File: src/rtl/tcdm_rr_arbiter.sv
// tcdm_rr_arbiter: shares one TCDM port among NB_REQ requesters using round-robin
// arbitration. An in-order ID FIFO records who issued each accepted transaction,
// so each returning response is steered back to the requester that issued it.
module tcdm_rr_arbiter #(
   parameter int NB_REQ  = 4,
   parameter int ADDR_W  = 32,
   parameter int DATA_W  = 32,
   parameter int MAX_OUT = 4,
   localparam int ID_W   = $clog2(NB_REQ),
   localparam int OCC_W  = $clog2(MAX_OUT + 1),
   localparam int BE_W   = DATA_W / 8
) (
   input  logic                           clk_i,
   input  logic                           rst_ni,
   input  logic                           clear_i,
   input  logic [NB_REQ-1:0]              in_req_i,
   output logic [NB_REQ-1:0]              in_gnt_o,
   input  logic [NB_REQ-1:0][ADDR_W-1:0]  in_add_i,
   input  logic [NB_REQ-1:0]              in_wen_i,
   input  logic [NB_REQ-1:0][BE_W-1:0]    in_be_i,
   input  logic [NB_REQ-1:0][DATA_W-1:0]  in_data_i,
   output logic [NB_REQ-1:0][DATA_W-1:0]  in_r_data_o,
   output logic [NB_REQ-1:0]              in_r_valid_o,
   output logic                           out_req_o,
   input  logic                           out_gnt_i,
   output logic [ADDR_W-1:0]              out_add_o,
   output logic                           out_wen_o,
   output logic [BE_W-1:0]                out_be_o,
   output logic [DATA_W-1:0]              out_data_o,
   input  logic [DATA_W-1:0]              out_r_data_i,
   input  logic                           out_r_valid_i,
   output logic [OCC_W-1:0]               outstanding_o,
   output logic                           err_o
);

   localparam int PTR_W = (MAX_OUT > 1) ? $clog2(MAX_OUT) : 1;

   logic [ID_W-1:0]  prio_q;
   logic [ID_W-1:0]  fifo_q [MAX_OUT];
   logic [PTR_W-1:0] wr_ptr_q;
   logic [PTR_W-1:0] rd_ptr_q;
   logic [OCC_W-1:0] occ_q;
   logic             err_q;

   logic [ID_W-1:0]  winner;
   logic             any_req;
   logic             full;
   logic             push;
   logic             pop;
   logic             orphan;
   logic [ID_W-1:0]  head_id;

   // FIFO pointers wrap explicitly so MAX_OUT need not be a power of two
   function automatic logic [PTR_W-1:0] ptr_inc(input logic [PTR_W-1:0] p);
      return (p == PTR_W'(MAX_OUT - 1)) ? '0 : p + PTR_W'(1);
   endfunction

   // Scan upward from the priority pointer; the first active request wins
   always_comb begin
      winner  = '0;
      any_req = 1'b0;
      for (int i = 0; i < NB_REQ; i++) begin
         if (!any_req && in_req_i[ID_W'((int'(prio_q) + i) % NB_REQ)]) begin
            any_req = 1'b1;
            winner  = ID_W'((int'(prio_q) + i) % NB_REQ);
         end
      end
   end

   // Full uses only the registered occupancy, so a same-cycle pop never frees a slot early
   assign full      = (occ_q == OCC_W'(MAX_OUT));
   assign out_req_o = any_req & ~full;
   assign push      = out_req_o & out_gnt_i;
   assign pop       = out_r_valid_i & (occ_q != '0);
   assign orphan    = out_r_valid_i & (occ_q == '0);
   assign head_id   = fifo_q[rd_ptr_q];

   // Forward the winner's payload downstream; zero when nothing is requested
   always_comb begin
      out_add_o  = '0;
      out_wen_o  = 1'b0;
      out_be_o   = '0;
      out_data_o = '0;
      if (out_req_o) begin
         out_add_o  = in_add_i[winner];
         out_wen_o  = in_wen_i[winner];
         out_be_o   = in_be_i[winner];
         out_data_o = in_data_i[winner];
      end
   end

   // Grant only the winner, directly from the downstream grant
   always_comb begin
      in_gnt_o = '0;
      if (push) begin
         in_gnt_o[winner] = 1'b1;
      end
   end

   // Steer the response valid to the requester at the head of the ID FIFO
   always_comb begin
      in_r_valid_o = '0;
      if (pop) begin
         in_r_valid_o[head_id] = 1'b1;
      end
   end

   assign in_r_data_o   = {NB_REQ{out_r_data_i}};
   assign outstanding_o = occ_q;
   assign err_o         = err_q;

   // Priority pointer, ID FIFO, occupancy and sticky error; clear behaves like reset
   always_ff @(posedge clk_i or negedge rst_ni) begin
      if (!rst_ni) begin
         prio_q   <= '0;
         wr_ptr_q <= '0;
         rd_ptr_q <= '0;
         occ_q    <= '0;
         err_q    <= 1'b0;
         for (int i = 0; i < MAX_OUT; i++) begin
            fifo_q[i] <= '0;
         end
      end else if (clear_i) begin
         prio_q   <= '0;
         wr_ptr_q <= '0;
         rd_ptr_q <= '0;
         occ_q    <= '0;
         err_q    <= 1'b0;
      end else begin
         if (push) begin
            fifo_q[wr_ptr_q] <= winner;
            wr_ptr_q         <= ptr_inc(wr_ptr_q);
            prio_q           <= (winner == ID_W'(NB_REQ - 1)) ? '0 : winner + ID_W'(1);
         end
         if (pop) begin
            rd_ptr_q <= ptr_inc(rd_ptr_q);
         end
         if (push && !pop) begin
            occ_q <= occ_q + OCC_W'(1);
         end else if (pop && !push) begin
            occ_q <= occ_q - OCC_W'(1);
         end
         if (orphan) begin
            err_q <= 1'b1;
         end
      end
   end

endmodule

File: config.mk
export PLATFORM = asap7
export DESIGN_NAME = tcdm_rr_arbiter
export DESIGN_NICKNAME = d
export VERILOG_FILES = /design/src/rtl/tcdm_rr_arbiter.sv
export SDC_FILE = /design/constraint.sdc
export NUM_CORES = 1
export LEC_CHECK = 0
export BUFFER_PORTS_ARGS = -buffer_cell BUFx3_ASAP7_75t_R
export CORE_ASPECT_RATIO = 1.5
export CORE_MARGIN = 2.5
export CORE_UTILIZATION = 44
export CORNER = TC
export DETAILED_ROUTE_END_ITERATION = 7
export PLACE_DENSITY = 0.9
export SLEW_MARGIN = 20
export SYNTH_ARGS = -nofsm -noshare
export SYNTH_HDL_FRONTEND = slang
export SYNTH_SLANG_ARGS = --single-unit
File: constraint.sdc
# times in ps, capacitances in fF
create_clock -name clk_i -period 890 [get_ports clk_i]
set_input_delay 178 -clock clk_i [delete_from_list [all_inputs] [get_ports clk_i]]
set_output_delay 178 -clock clk_i [all_outputs]
set_load 2 [all_outputs]
# Word level (Yosys, flattened, before mapping)
# Cells that the tools add are included.
dict set report totals {
  ff_bits 18
  in_bits 317
  out_inout_bits 210
  word_cells 118
}
dict set report op_classes {
  addsub 8
  order_cmp 11
  eq_ne 4
  n_mux 58
  bitwise_logic 8
  n_reduce_logical 20
}
# operator count
set op_table {}
lappend op_table {{binary-select mux 32 bit (select 2 bit)} 2}
lappend op_table {{two-way mux 32 bit} 4}
lappend op_table {{two-way mux 2 bit} 16}
lappend op_table {{two-way mux 1 bit} 18}
lappend op_table {{< comparator 2 x 4 -> 1 bit, second input constant} 4}
lappend op_table {{two-way mux 4 bit} 4}
lappend op_table {{binary-select mux 1 bit (select 2 bit)} 5}
lappend op_table {{two-way mux 3 bit} 3}
lappend op_table {{adder 2 x 1 -> 2 bit, second input constant} 4}
lappend op_table {{binary-select mux 4 bit (select 2 bit)} 1}
lappend op_table {{bitwise mux 8 bit} 1}
lappend op_table {{logical AND 1 bit} 8}
lappend op_table {{equality test 2 bit, second input constant} 3}
lappend op_table {{>= comparator 3 bit, second input constant} 2}
lappend op_table {{< comparator 2 x 3 -> 1 bit, second input constant} 2}
lappend op_table {{NOT 2 -> 3 bit} 2}
lappend op_table {{nonzero test 2 bit} 3}
lappend op_table {{nonzero test 3 bit} 2}
lappend op_table {{zero test 1 bit} 5}
lappend op_table {{adder 2 bit, second input constant} 2}
lappend op_table {{bitwise AND 1 bit} 4}
lappend op_table {{binary-select mux 2 bit (select 2 bit)} 1}
lappend op_table {{demux 1 bit (select 2 bit)} 2}
lappend op_table {{demux 2 bit (select 2 bit)} 1}
lappend op_table {{other kinds (8)} 10}

# Depth between registers and ports, before layout
# Gate-level depths: netlist of run 1.
dict set report logic_depth {
  depth_word 20
  mapped_depth 8
  mapped_depth_nobuf 5
}

# Least setup slack after synthesis of run 1
# No wires, ideal clock.
dict set report synth_path {
  path_type {input-to-output}
  startpoint {input port in_req_i[0]}
  endpoint {output port out_data_o[28]}
  arrival_ps 367.7
  t_required_ps 712.0
  slack_ps 344.3
  stages 8
  path_cell_list {AND2x2 AO21x1 AO221x1 BUFx6f BUFx12f BUFx12f AND4x1 AO221x1}
}
dict set report synth_via {
  elab_chain_len 16
}
# element line
set synth_rtl {}
lappend synth_rtl {{start: declaration} 16} ;# input logic [NB_REQ-1:0] in_req_i,
lappend synth_rtl {{binary-select mux 1 bit (select 2 bit)} 63} ;# if (!any_req && in_req_i[ID_W'((int'(prio_q) + i) % NB_REQ)]) begin
lappend synth_rtl {{two-way mux 1 bit (not written as such) (2 in a row)} 63}
lappend synth_rtl {{two-way mux 1 bit} 63}
lappend synth_rtl {{zero test 1 bit} 63}
lappend synth_rtl {{logical AND 1 bit} 63}
lappend synth_rtl {{two-way mux 1 bit} 63}
lappend synth_rtl {{zero test 1 bit} 63}
lappend synth_rtl {{logical AND 1 bit} 63}
lappend synth_rtl {{two-way mux 1 bit} 63}
lappend synth_rtl {{zero test 1 bit} 63}
lappend synth_rtl {{logical AND 1 bit} 63}
lappend synth_rtl {{two-way mux 2 bit} 63}
lappend synth_rtl {{binary-select mux 32 bit (select 2 bit)} 88} ;# out_data_o = in_data_i[winner];
lappend synth_rtl {{two-way mux 32 bit (not written as such)} 88}
lappend synth_rtl {{two-way mux 32 bit *} 84} ;# if (out_req_o) begin
lappend synth_rtl {{end: declaration} 29} ;# output logic [DATA_W-1:0] out_data_o,
# Mark *: on every way between the ends. The rest lies on a longest branch, timed or not. The select of a mux whose other input is x is not followed.

# Final worst setup path of run 1
dict set report layout_path {
  startpoint {input port in_req_i[0]}
  endpoint {output port out_add_o[11]}
}
dict set report layout_via {
  elab_chain_len 16
}
# element line
set layout_rtl {}
lappend layout_rtl {{binary-select mux 1 bit (select 2 bit)} 63}
lappend layout_rtl {{two-way mux 1 bit (not written as such) (2 in a row)} 63}
lappend layout_rtl {{two-way mux 1 bit} 63}
lappend layout_rtl {{zero test 1 bit} 63}
lappend layout_rtl {{logical AND 1 bit} 63}
lappend layout_rtl {{two-way mux 1 bit} 63}
lappend layout_rtl {{zero test 1 bit} 63}
lappend layout_rtl {{logical AND 1 bit} 63}
lappend layout_rtl {{two-way mux 1 bit} 63}
lappend layout_rtl {{zero test 1 bit} 63}
lappend layout_rtl {{logical AND 1 bit} 63}
lappend layout_rtl {{two-way mux 2 bit} 63}
lappend layout_rtl {{binary-select mux 32 bit (select 2 bit)} 85} ;# out_add_o = in_add_i[winner];
lappend layout_rtl {{two-way mux 32 bit (not written as such)} 85}
lappend layout_rtl {{two-way mux 32 bit *} 84}
lappend layout_rtl {{end: declaration} 26} ;# output logic [ADDR_W-1:0] out_add_o,
# Marks and branches as above.

==> run summary, run 1 <==
### Final layout
- 54.3% — share of cells above drive strength 1
- BUFx3_ASAP7_75t_R — most common cell after layout, fill and taps aside
- 1194 — net count reported at finish
- BUFx3_ASAP7_75t_R (372), AND3x1_ASAP7_75t_R (77), AND4x1_ASAP7_75t_R (74) — commonest non-fill, non-tap cells in the layout
- 0 — n_diodes
- 846 — filler instances
- 29.1% — layout-stage area growth over the synthesis result
- 93.9 sq um — final standard cell area without fillers

### Clocking
- 1 — number of levels in the clock H-tree
- 20 ps — clock-pin transition on the worst setup and hold timing paths
- 3 — CTS buffer count
- 0 — Resized cells post-CTS
- 51 ps — clock latency on the worst-skew pair
- 18 — clock sink total
- BUFx4_ASAP7_75t_R — clk root buf
- 0 — Post-CTS Setup Repair Bufs
- built — clock tree from TritonCTS
- 0 — Hold-fix buffers, CTS
- 2 — maximum count of clock buffers along a single path

### Worst setup path
- outstanding_o[0] — launch point of the worst reg-to-reg path
- 505 ps — arrival time of data at the critical path endpoint
- 68 — Max FO, Critical Path
- BUFx3 > AND2x2 > AO21x1 > AO221x2 > BUFx3 > AND4x1 > AO221x1 > BUFx3 — critical-path cell list
- input port — Critical Path Source Type
- 67 ps — largest incremental delay on the critical path
- 561 ps — reg-to-reg setup timing slack
- out_add_o[11] — capturing instance or port of the critical path
- 6 — depth of the worst register-to-register path
- 3 — Worst Path Buf+Inv
- in_req_i[0] — CP startpoint
- compound AO/OA/AOI/OAI gates — dominant delay contributor by cell family on the critical path
- 8 — number of cells on the critical path
- BUFx3_ASAP7_75t_R — cell with the biggest individual delay on the critical path
- output pin — endpoint type of the worst setup path
- input port to output pin — critical path type
- 712 ps — Crit path required time
- BUFx3_ASAP7_75t_R — library cell appearing most often on the critical path
- fifo_q[2] — Worst R2R End

### STA
- 683 ps — minimum period implied by the final worst setup slack
- 1.46 GHz — fmax
- 0 — final number of setup-violating endpoints
- 0 ps — Total Neg Setup Slack
- 4.41% — worst-case headroom to the max-slew limit
- false — setup repair after global routing missed its margin
- 70.2 ps — Min Hold Slack
- 0 — Max Slew Vio Count
- 207 ps — smallest setup slack after layout
- 306 ps — Slew @ Worst Pin
- 0 — total count of hold-check failures in the final report
- 2.52 ps — largest clock skew in the final design
- 76.8% — post-route clock period utilization

### GRT
- 11.4% — aggregate global-route resource usage
- 7233 — via count of the first global-routing pass
- 4560 um — global-route wire length before repair
- 145 — maximum number of pins on one net before global-route repair
- 0 — final global-route overflow total

### Synthesis
- 72.7 sq um — Netlist Area Pre-Place
- 18 — register bit total from synthesis
- 0.106 sq um — Post-Syn Area per Cell
- DFFASRHQNx1_ASAP7_75t_R — most instantiated flip-flop cell in the synthesis netlist
- 100% — Post-synth ARST share
- 685 — gate count of the mapped netlist
- 1 — warnings from Yosys
- 31 — library cells used by synthesis
- 9.38% — sequential fraction of the synthesis area

### Job
- 0 — max-cap violation count

### Place
- 92.7 sq um — Post-DP Area
- 366 — count of input and output buffers
- 2670 um — hpwl dp
- 0.570 — Placer Congestion
- 217 ps — Post-Place Setup Slack

### Floorplan
- 57 — total number of placement rows
- 321 sq um — die footprint
- 20.7 um — Chip Height
- 527 — number of I/O pins
- 45.3% — Starting Density
- 15.5 um — overall die width
- 160 sq um — placeable core area

### Pwr
- 0.0764 uW — leakage power total
- 1.62 mV — worst ir drop on vdd
- 2560 nW/um^2 — power per cell area

### Route
- 0 — drc violations
- 7.98 — Vias per Instance
- 0 — Post-DRT Antenna Nets
- 3320 um — Final Routed Wirelength
- 3.36 um — routed length per placed instance
- 4 — Detailed Routing Iterations Pass 1
- 415 — number of DRC markers in iteration 0
- 7890 — total number of vias

### Run status
- finished, final reports clean — run status

### Worst hold path
- flop to flop — path type of the worst min-delay path

cells by family (layout without fill, tap and decap cells):
| logic type | count (synthesis) | count (layout) | synth area share, % |
|---|---|---|---|
| other | 1 | 18 | 0.0602 |
| AOI/OAI and AO/OA | 172 | 172 | 31.2 |
| buffers and inverters | 227 | 400 | 24.4 |
| xor gates and xnor gates | 5 | 5 | 1.10 |
| and+or+nand+nor | 262 | 262 | 33.8 |
| DFF | 18 | 18 | 9.38 |
cell usage after synthesis (6+ instances only):
master                   number  area, sq um
BUFx2_ASAP7_75t_R           183         13.3
AND3x1_ASAP7_75t_R           77         6.74
AND4x1_ASAP7_75t_R           74         7.55
AND2x2_ASAP7_75t_R           73         6.39
AO221x1_ASAP7_75t_R          71         10.4
AO22x1_ASAP7_75t_R           69         9.05
INVx1_ASAP7_75t_R            19        0.831
DFFASRHQNx1_ASAP7_75t_R      18         6.82
AO21x1_ASAP7_75t_R           16         1.40
NOR2x1_ASAP7_75t_R           16         1.40
BUFx3_ASAP7_75t_R            11        0.962
NAND2x1_ASAP7_75t_R          10        0.875
BUFx12f_ASAP7_75t_R           7         1.84
OA211x2_ASAP7_75t_R           6        0.700
registers in the layout, summed over array words and instances (netlist names):
name           count
outstanding_o      3
prio_q             2
wr_ptr_q           2
err_o              1
rd_ptr_q           2
fifo_q             8
stage by stage:
| step | util, % | instances | power (uW) |
|---|---|---|---|
| 3_5_place_dp | 57.8 | 983 | 225 |
| 4_1_cts | 58.0 | 986 | 238 |
| 5_1_grt | 58.5 | 989 | 249 |
| 2_1_floorplan | - | 702 | 176 |
| 6_report | 58.5 | 989 | 240 |
| 3_3_place_gp | 57.8 | 983 | 223 |
cell type report:
type	instances	area, sq um	area share [%]
Timing Repair Buffer	376	33.6	35.8
Inverter	21	0.948	1.01
Tap cell	114	3.32	3.54
Multi-Input combinational cell	439	48.1	51.3
Sequential cell	18	6.82	7.27
Tie cell	18	0.787	0.839
Clock buffer	3	0.306	0.326
where the power goes:
group	leakage (uW)	internal, uW	switching, uW	total [uW]
Combinational	0.0731	110	86.3	197
Clock	0.000358	6.14	6.99	13.1
Sequential	0.00292	25.1	4.98	30.1
Total	0.0764	142	98.3	240
how the worst min path moves through the flow:
stage	endpoint	depth (start not counted)	slack, ps	from
after global placement	fifo_q[0]	2	70	fifo_q[0]
after CTS	fifo_q[0]	2	70	fifo_q[0]
after detailed placement	fifo_q[0]	2	70	fifo_q[0]
after global routing	fifo_q[0]	2	73	fifo_q[0]
final	fifo_q[0]	2	70	fifo_q[0]
after floorplan	fifo_q[0]	2	68	fifo_q[0]
worst min-delay path, stage by stage (launching register included):
cell,delay [ps]
DFFASRHQNx1_ASAP7_75t_R,54
INVx1_ASAP7_75t_R,11
AO21x1_ASAP7_75t_R,21
routing by layer:
metal  track usage, %  wire length, um  vias up
M1                  -                -     2823
M2               17.1              801     3852
M3               18.5             1250      752
M4               9.71              652      453
M5               12.4              621       10
M6             0.0186                0        0
M7                  0                0        -
Power figures use the tool's default switching activity.
==> inputs of run 2 (changes only) <==
- CORE_UTILIZATION: 44 -> 41
- PLACE_DENSITY: 0.9 -> 0.85
- clock period: 890 -> 670 ps (I/O delays scaled with it)
==> run summary, run 2 (synthesized netlist as in run 1, its figures left out) <==
### Run status
- finished, final reports clean — run status

### Worst setup path
- prio_q[1] — launch point of the worst reg-to-reg path
- 431 ps — arrival time of data at the critical path endpoint, -74 ps
- 536 ps — Crit path required time, -176 ps
- 8 — number of cells on the critical path, unchanged
- 54 ps — largest incremental delay on the critical path, -14 ps
- output pin — endpoint type of the worst setup path
- compound AO/OA/AOI/OAI gates — dominant delay contributor by cell family on the critical path
- 3 — Worst Path Buf+Inv, unchanged
- 358 ps — reg-to-reg setup timing slack, -203 ps
- out_data_o[31] — capturing instance or port of the critical path
- fifo_q[4] — Worst R2R End
- input port — Critical Path Source Type
- input port to output pin — critical path type
- BUFx3 > AND2x2 > AO21x1 > AO221x2 > BUFx6f > AO22x1 > AO221x1 > BUFx3 — critical-path cell list
- 86 — Max FO, Critical Path, +26%
- AO22x1_ASAP7_75t_R — cell with the biggest individual delay on the critical path
- BUFx3_ASAP7_75t_R — library cell appearing most often on the critical path
- 6 — depth of the worst register-to-register path, unchanged
- in_req_i[0] — CP startpoint

### STA
- false — setup repair after global routing missed its margin
- 0 — total count of hold-check failures in the final report, unchanged
- 0 ps — Total Neg Setup Slack, unchanged
- 0 — final number of setup-violating endpoints, unchanged
- 32.5% — worst-case headroom to the max-slew limit, +28 points
- 0 — Max Slew Vio Count, unchanged
- 565 ps — minimum period implied by the final worst setup slack
- 216 ps — Slew @ Worst Pin, -90.0 ps
- 105 ps — smallest setup slack after layout, -102 ps
- 2.73 ps — largest clock skew in the final design, +0.216 ps
- 1.77 GHz — fmax
- 84.3% — post-route clock period utilization
- 70.5 ps — Min Hold Slack, +0.344 ps

### GRT
- 7344 — via count of the first global-routing pass, +1.5%
- 145 — maximum number of pins on one net before global-route repair, unchanged
- 10.7% — aggregate global-route resource usage, -0.70 points
- 4480 um — global-route wire length before repair, -1.8%
- 0 — final global-route overflow total, unchanged

### Floorplan
- 338 sq um — die footprint, +5.2%
- 42.3% — Starting Density, -3.1 points
- 15.9 um — overall die width, +2.4%
- 172 sq um — placeable core area, +7.3%
- 59 — total number of placement rows, +3.5%
- 21.3 um — Chip Height, +2.7%
- 527 — number of I/O pins, unchanged

### Clocking
- BUFx4_ASAP7_75t_R — clk root buf
- 0 — Resized cells post-CTS, unchanged
- 18 — clock sink total, unchanged
- 20 ps — clock-pin transition on the worst setup and hold timing paths, about the same
- 51 ps — clock latency on the worst-skew pair, about the same
- 0 — Post-CTS Setup Repair Bufs, unchanged
- built — clock tree from TritonCTS
- 2 — maximum count of clock buffers along a single path, unchanged
- 3 — CTS buffer count, unchanged
- 0 — Hold-fix buffers, CTS, unchanged
- 1 — number of levels in the clock H-tree, unchanged

### Pwr
- 3430 nW/um^2 — power per cell area, +34%
- 80.7% — portion of total power attributed to combinational logic, -1.3 points
- 194 uW — cell-internal power, +37%
- 132 uW — Switch Pwr, +34%
- 2.28 mV — worst ir drop on vdd, +41%
- 7.0% — clock network fraction of design power, +1.5 points
- 40.5% — Net Sw Frac, -0.47 points
- 0.0792 uW — leakage power total, +3.7%
- 12.3% — sequential cell fraction of total power, -0.2 points

### Final layout
- 30.6% — layout-stage area growth over the synthesis result
- BUFx3_ASAP7_75t_R — most common cell after layout, fill and taps aside
- 0 — n_diodes, unchanged
- BUFx3_ASAP7_75t_R (370), AND3x1_ASAP7_75t_R (77), AND4x1_ASAP7_75t_R (74) — commonest non-fill, non-tap cells in the layout
- 55.2% — final design utilization, -3.3 points
- fifo_q — register with the most flip-flops
- 54.4% — share of cells above drive strength 1, +0.16 points
- 996 — Final Instance Count excl. Fillers, +0.71%
- 1196 — net count reported at finish, +0.17%
- 8 — flip-flop count of the largest register, all copies and words added, unchanged

### Route
- 3.25 um — routed length per placed instance, -3.3%
- 0 — Post-DRT Antenna Nets, unchanged
- 4 — Detailed Routing Iterations Pass 1, unchanged
- 7798 — total number of vias, -1.2%
- 7.83 — Vias per Instance, -1.9%
- 415 — number of DRC markers in iteration 0, unchanged
- 0 — drc violations, unchanged
- 3240 um — Final Routed Wirelength, -2.6%

### Worst hold path
- flop to flop — path type of the worst min-delay path
- fifo_q[0] — HP Start

### Job
- 0 — max-cap violation count, unchanged

### Place
- 988 — total instance count after detailed placement, +0.51%
- 0.568 — Placer Congestion, -0.42%
- 366 — count of input and output buffers, unchanged
- 128 ps — Post-Place Setup Slack, -89.3 ps
- 2600 um — hpwl dp, -2.7%

-- run 2: cell type report --
type                    instances  area [sq um]
clock buffers                   4         0.481
fillers                       879          77.1
inverters                      21         0.948
multi-input cells             439          48.1
flip-flops and latches         18          6.82
well taps                     118          3.44
tie cells                      18         0.787
repair buffers                378          34.4
-- run 2: worst min path at each step --
stage	cells after the start	slack, ps	endpoint
global route	2	72	fifo_q[0]
detailed placement	2	70	fifo_q[0]
CTS	2	70	fifo_q[0]
floorplan	2	68	fifo_q[0]
finish	2	71	fifo_q[0]
global placement	2	70	fifo_q[0]
-- run 2: per-stage QoR --
| stage | total power [uW] | cell area, sq um |
|---|---|---|
| 6_report | 326 | 95.0 |
| 5_1_grt | 338 | 95.0 |
| 4_1_cts | 322 | 93.5 |
| 3_5_place_dp | 300 | 93.0 |
| 3_3_place_gp | 298 | 93.0 |
| 2_1_floorplan | 233 | 73.5 |
-- run 2: routing by layer --
layer	part of all wire, %	global-route usage (%)	vias up	wire length [um]
M1	-	-	2828	-
M2	23	16.3	3800	755
M3	40	18.3	729	1300
M4	19	9.03	432	627
M5	17	10.1	9	551
M6	0.062	0.0545	0	2
M7	0	0	-	0
-- run 2: worst register-to-register path, delay by kind of cell, from the launching register on --
kind | cells | stage delay, ps
and+or+nand+nor | 2 | 94
AOI/OAI and AO/OA | 3 | 70
DFF | 1 | 81
buffers and inverters | 1 | 51
-- run 2: power groups by stage --
stage	sequential, uW	combinational (uW)	clock (uW)
floorplan	39.1	194	0
global placement	40.6	258	0
detailed placement	40.6	259	0
CTS	39.9	260	22.9
global route	40.4	274	23.7
finish	40.0	263	22.9
==> inputs of run 3 (changes only) <==
- ABC_AREA: default -> 1
- PLACE_DENSITY: 0.85 -> 0.8
- clock period: 670 -> 509 ps (I/O delays scaled with it)
==> run summary, run 3 <==
### Clocking
- 50 ps — clock latency on the worst-skew pair, about the same
- BUFx4_ASAP7_75t_R — clk root buf
- 3 — CTS buffer count, unchanged
- 18 — clock sink total, unchanged
- 2 — maximum count of clock buffers along a single path, unchanged
- 20 ps — clock-pin transition on the worst setup and hold timing paths, about the same
- 1 — number of levels in the clock H-tree, unchanged
- built — clock tree from TritonCTS
- 0 — Hold-fix buffers, CTS, unchanged

### Place
- 366 — count of input and output buffers, unchanged
- 0.592 — Placer Congestion, +4.2%
- 1529 — total instance count after detailed placement, +55%
- 6.92 ps — Post-Place Setup Slack, -121 ps
- 3340 um — hpwl dp, +29%

### Synthesis
- 1 — warnings from Yosys, unchanged
- 102 sq um — Netlist Area Pre-Place, +41%
- 6.67% — sequential fraction of the synthesis area, -2.7 points
- AOI21x1_ASAP7_75t_R — most area-hungry cell type in the Yosys netlist
- INVx1_ASAP7_75t_R — most frequently used cell type in the post-synthesis netlist
- 1151 — gate count of the mapped netlist, +68%
- 18 — register bit total from synthesis, unchanged
- 0.0888 sq um — Post-Syn Area per Cell, -16%
- AOI21x1_ASAP7_75t_R (24%), OAI21x1_ASAP7_75t_R (20%), NOR2x1_ASAP7_75t_R (14%), INVx1_ASAP7_75t_R (13%), BUFx2_ASAP7_75t_R (13%) — cell types occupying the most area after synthesis
- 24.4% — top-area cell type share of the netlist area, +6.1 points
- 100% — Post-synth ARST share, unchanged
- 30 — library cells used by synthesis, -3.2%
- DFFASRHQNx1_ASAP7_75t_R — most instantiated flip-flop cell in the synthesis netlist
- INVx1_ASAP7_75t_R (305), AOI21x1_ASAP7_75t_R (214), BUFx2_ASAP7_75t_R (179) — most numerous cell types in the synthesized netlist

### Route
- 3860 um — Final Routed Wirelength, +19%
- 4 — Detailed Routing Iterations Pass 1, unchanged
- 0 — Post-DRT Antenna Nets, unchanged
- 135 — number of DRC markers in iteration 0, -67%
- 2.48 um — routed length per placed instance, -24%
- 6.33 — Vias per Instance, -19%
- 9868 — total number of vias, +27%
- 0 — drc violations, unchanged

### STA
- -7.15 ps — smallest setup slack after layout, -112 ps
- 56.2% — worst-case headroom to the max-slew limit, +24 points
- 59 — final number of setup-violating endpoints, +59
- 516 ps — minimum period implied by the final worst setup slack
- 0 — total count of hold-check failures in the final report, unchanged
- 2.37 ps — largest clock skew in the final design, -0.364 ps
- 0 — Max Slew Vio Count, unchanged
- 1.94 GHz — fmax
- true — setup repair after global routing missed its margin
- 101% — post-route clock period utilization
- 140 ps — Slew @ Worst Pin, -75.8 ps

### Floorplan
- 17.9 um — overall die width, +13%
- 24.3 um — Chip Height, +14%
- 527 — number of I/O pins, unchanged
- 70 — total number of placement rows, +19%
- 436 sq um — die footprint, +29%
- 243 sq um — placeable core area, +41%
- 42.1% — Starting Density, -0.16 points

### Worst setup path
- 414 ps — arrival time of data at the critical path endpoint, -17 ps
- flop — Critical Path Source Type
- BUFx6f > XOR2x2 > OAI21x1 > NAND2x1 > NOR2x1 > OAI21x1 > BUFx6f > BUFx6f > NOR2x1 > OAI21x1 > AOI21x1 > BUFx3 — critical-path cell list
- 13 — depth of the worst register-to-register path, +7
- 407 ps — Crit path required time, -129 ps
- 130 ps — reg-to-reg setup timing slack, -228 ps
- output pin — endpoint type of the worst setup path
- DFFASRHQNx1_ASAP7_75t_R — cell with the biggest individual delay on the critical path
- 68 ps — largest incremental delay on the critical path, +14 ps
- wr_ptr_q[1] — Worst R2R End
- 9 — Max FO, Critical Path, -90%
- prio_q[0] — launch point of the worst reg-to-reg path
- flop to output pin — critical path type

### Final layout
- 1558 — Final Instance Count excl. Fillers, +56%
- fifo_q — register with the most flip-flops
- 8 — flip-flop count of the largest register, all copies and words added, unchanged
- 57.0% — final design utilization, +1.7 points
- BUFx3_ASAP7_75t_R (384), INVx1_ASAP7_75t_R (304), AOI21x1_ASAP7_75t_R (214) — commonest non-fill, non-tap cells in the layout
- 0 — n_diodes, unchanged
- 34.1% — share of cells above drive strength 1, -20 points
- 35.3% — layout-stage area growth over the synthesis result
- 1737 — net count reported at finish, +45%
- BUFx3_ASAP7_75t_R — most common cell after layout, fill and taps aside

### GRT
- 19.1% — M2 Usage GRT, +2.9 points
- 38 — maximum number of pins on one net before global-route repair, -74%
- M2 — layer carrying the most global-route usage
- 18.2% — M3 Track Usage GR, -0.11 points
- 9446 — via count of the first global-routing pass, +29%
- 5530 um — global-route wire length before repair, +23%
- 10.1% — aggregate global-route resource usage, -0.57 points
- 0 — final global-route overflow total, unchanged
- 7.13% — M4 usage, -1.9 points

### Job
- 0 — max-cap violation count, unchanged

### Run status
- finished, violations left — run status
- setup timing — failing checks

### Worst hold path
- input port to asynchronous set/reset pin — path type of the worst min-delay path

## run 3: changes by cell type in the layout (fill, tap and decap cells not counted), moves of 63 or more
cell / before / now
AOI21x1_ASAP7_75t_R: 2 / 214
AND2x2_ASAP7_75t_R: 73 / 7
AO22x1_ASAP7_75t_R: 69 / 1
INVx1_ASAP7_75t_R: 19 / 304
AND3x1_ASAP7_75t_R: 77 / 14
AO221x1_ASAP7_75t_R: 70 / 0
NOR2x1_ASAP7_75t_R: 16 / 159
OAI21x1_ASAP7_75t_R: 2 / 171
AND4x1_ASAP7_75t_R: 74 / 0
## run 3: layout make-up
class	instances	area [sq um]
sequential	18	6.82
timing repair buffer	446	45.2
tap	140	4.08
multi-input combinational	624	67.4
fill	1281	105
timing repair inverter	1	0.0729
tie	18	0.787
clock buffer	3	0.306
inverter	308	13.7
## run 3: worst max path at each step
stage	startpoint	to	slack (ps)
finish	prio_q[0]	out_be_o[2]	-7
global route	prio_q[0]	out_be_o[2]	-22
CTS	prio_q[0]	out_add_o[18]	-4
detailed placement	in_req_i[0]	out_add_o[9]	7
global placement	in_req_i[0]	out_add_o[10]	10
floorplan	in_req_i[0]	out_add_o[0]	66
## run 3: cell families (layout without fill, tap and decap cells)
family	after synthesis	count (layout)	synth area share, %
buf+inv	508	758	28.1
compound gates	393	393	44.8
simple gates	229	229	20.0
flops	18	18	6.67
xor+xnor	2	2	0.314
other cells	1	18	0.0428
## run 3: repair_timing
action | CTS | global route
cloned | 5 | 5
gates resized for setup | 52 | 58
setup endpoints to repair | 72 | 73
hold endpoints to repair | 0 | 0
setup buffers | 6 | 10
pin swaps | 4 | 17
## run 3: critical path: cells and delay by family (launching register included)
kind	cells	cell delay, ps
xor+xnor	1	44
compound gates	4	72
buf+inv	4	117
flops	1	68
simple gates	3	53
## run 3: through the flow
step	hold WS, ps	area (sq um)	setup TNS, ps
after floorplan	57.7	103	0
after global placement	59.5	131	0
after detailed placement	60.3	131	0
after CTS	49.2	134	-68.8
after global routing	48.7	138	-1169
final	48.4	138	-175
## run 3: per-layer routing
metal | share of wire (%) | routed length [um]
M2 | 31 | 1210
M5 | 10 | 391
M4 | 17 | 669
M3 | 41 | 1580
M6 | 0.078 | 3
M7 | 0 | 0
Power of run 3 is left out: the tool's default activity adds up to more than one toggle a clock period on the data nets, which glitch-free logic cannot reach.
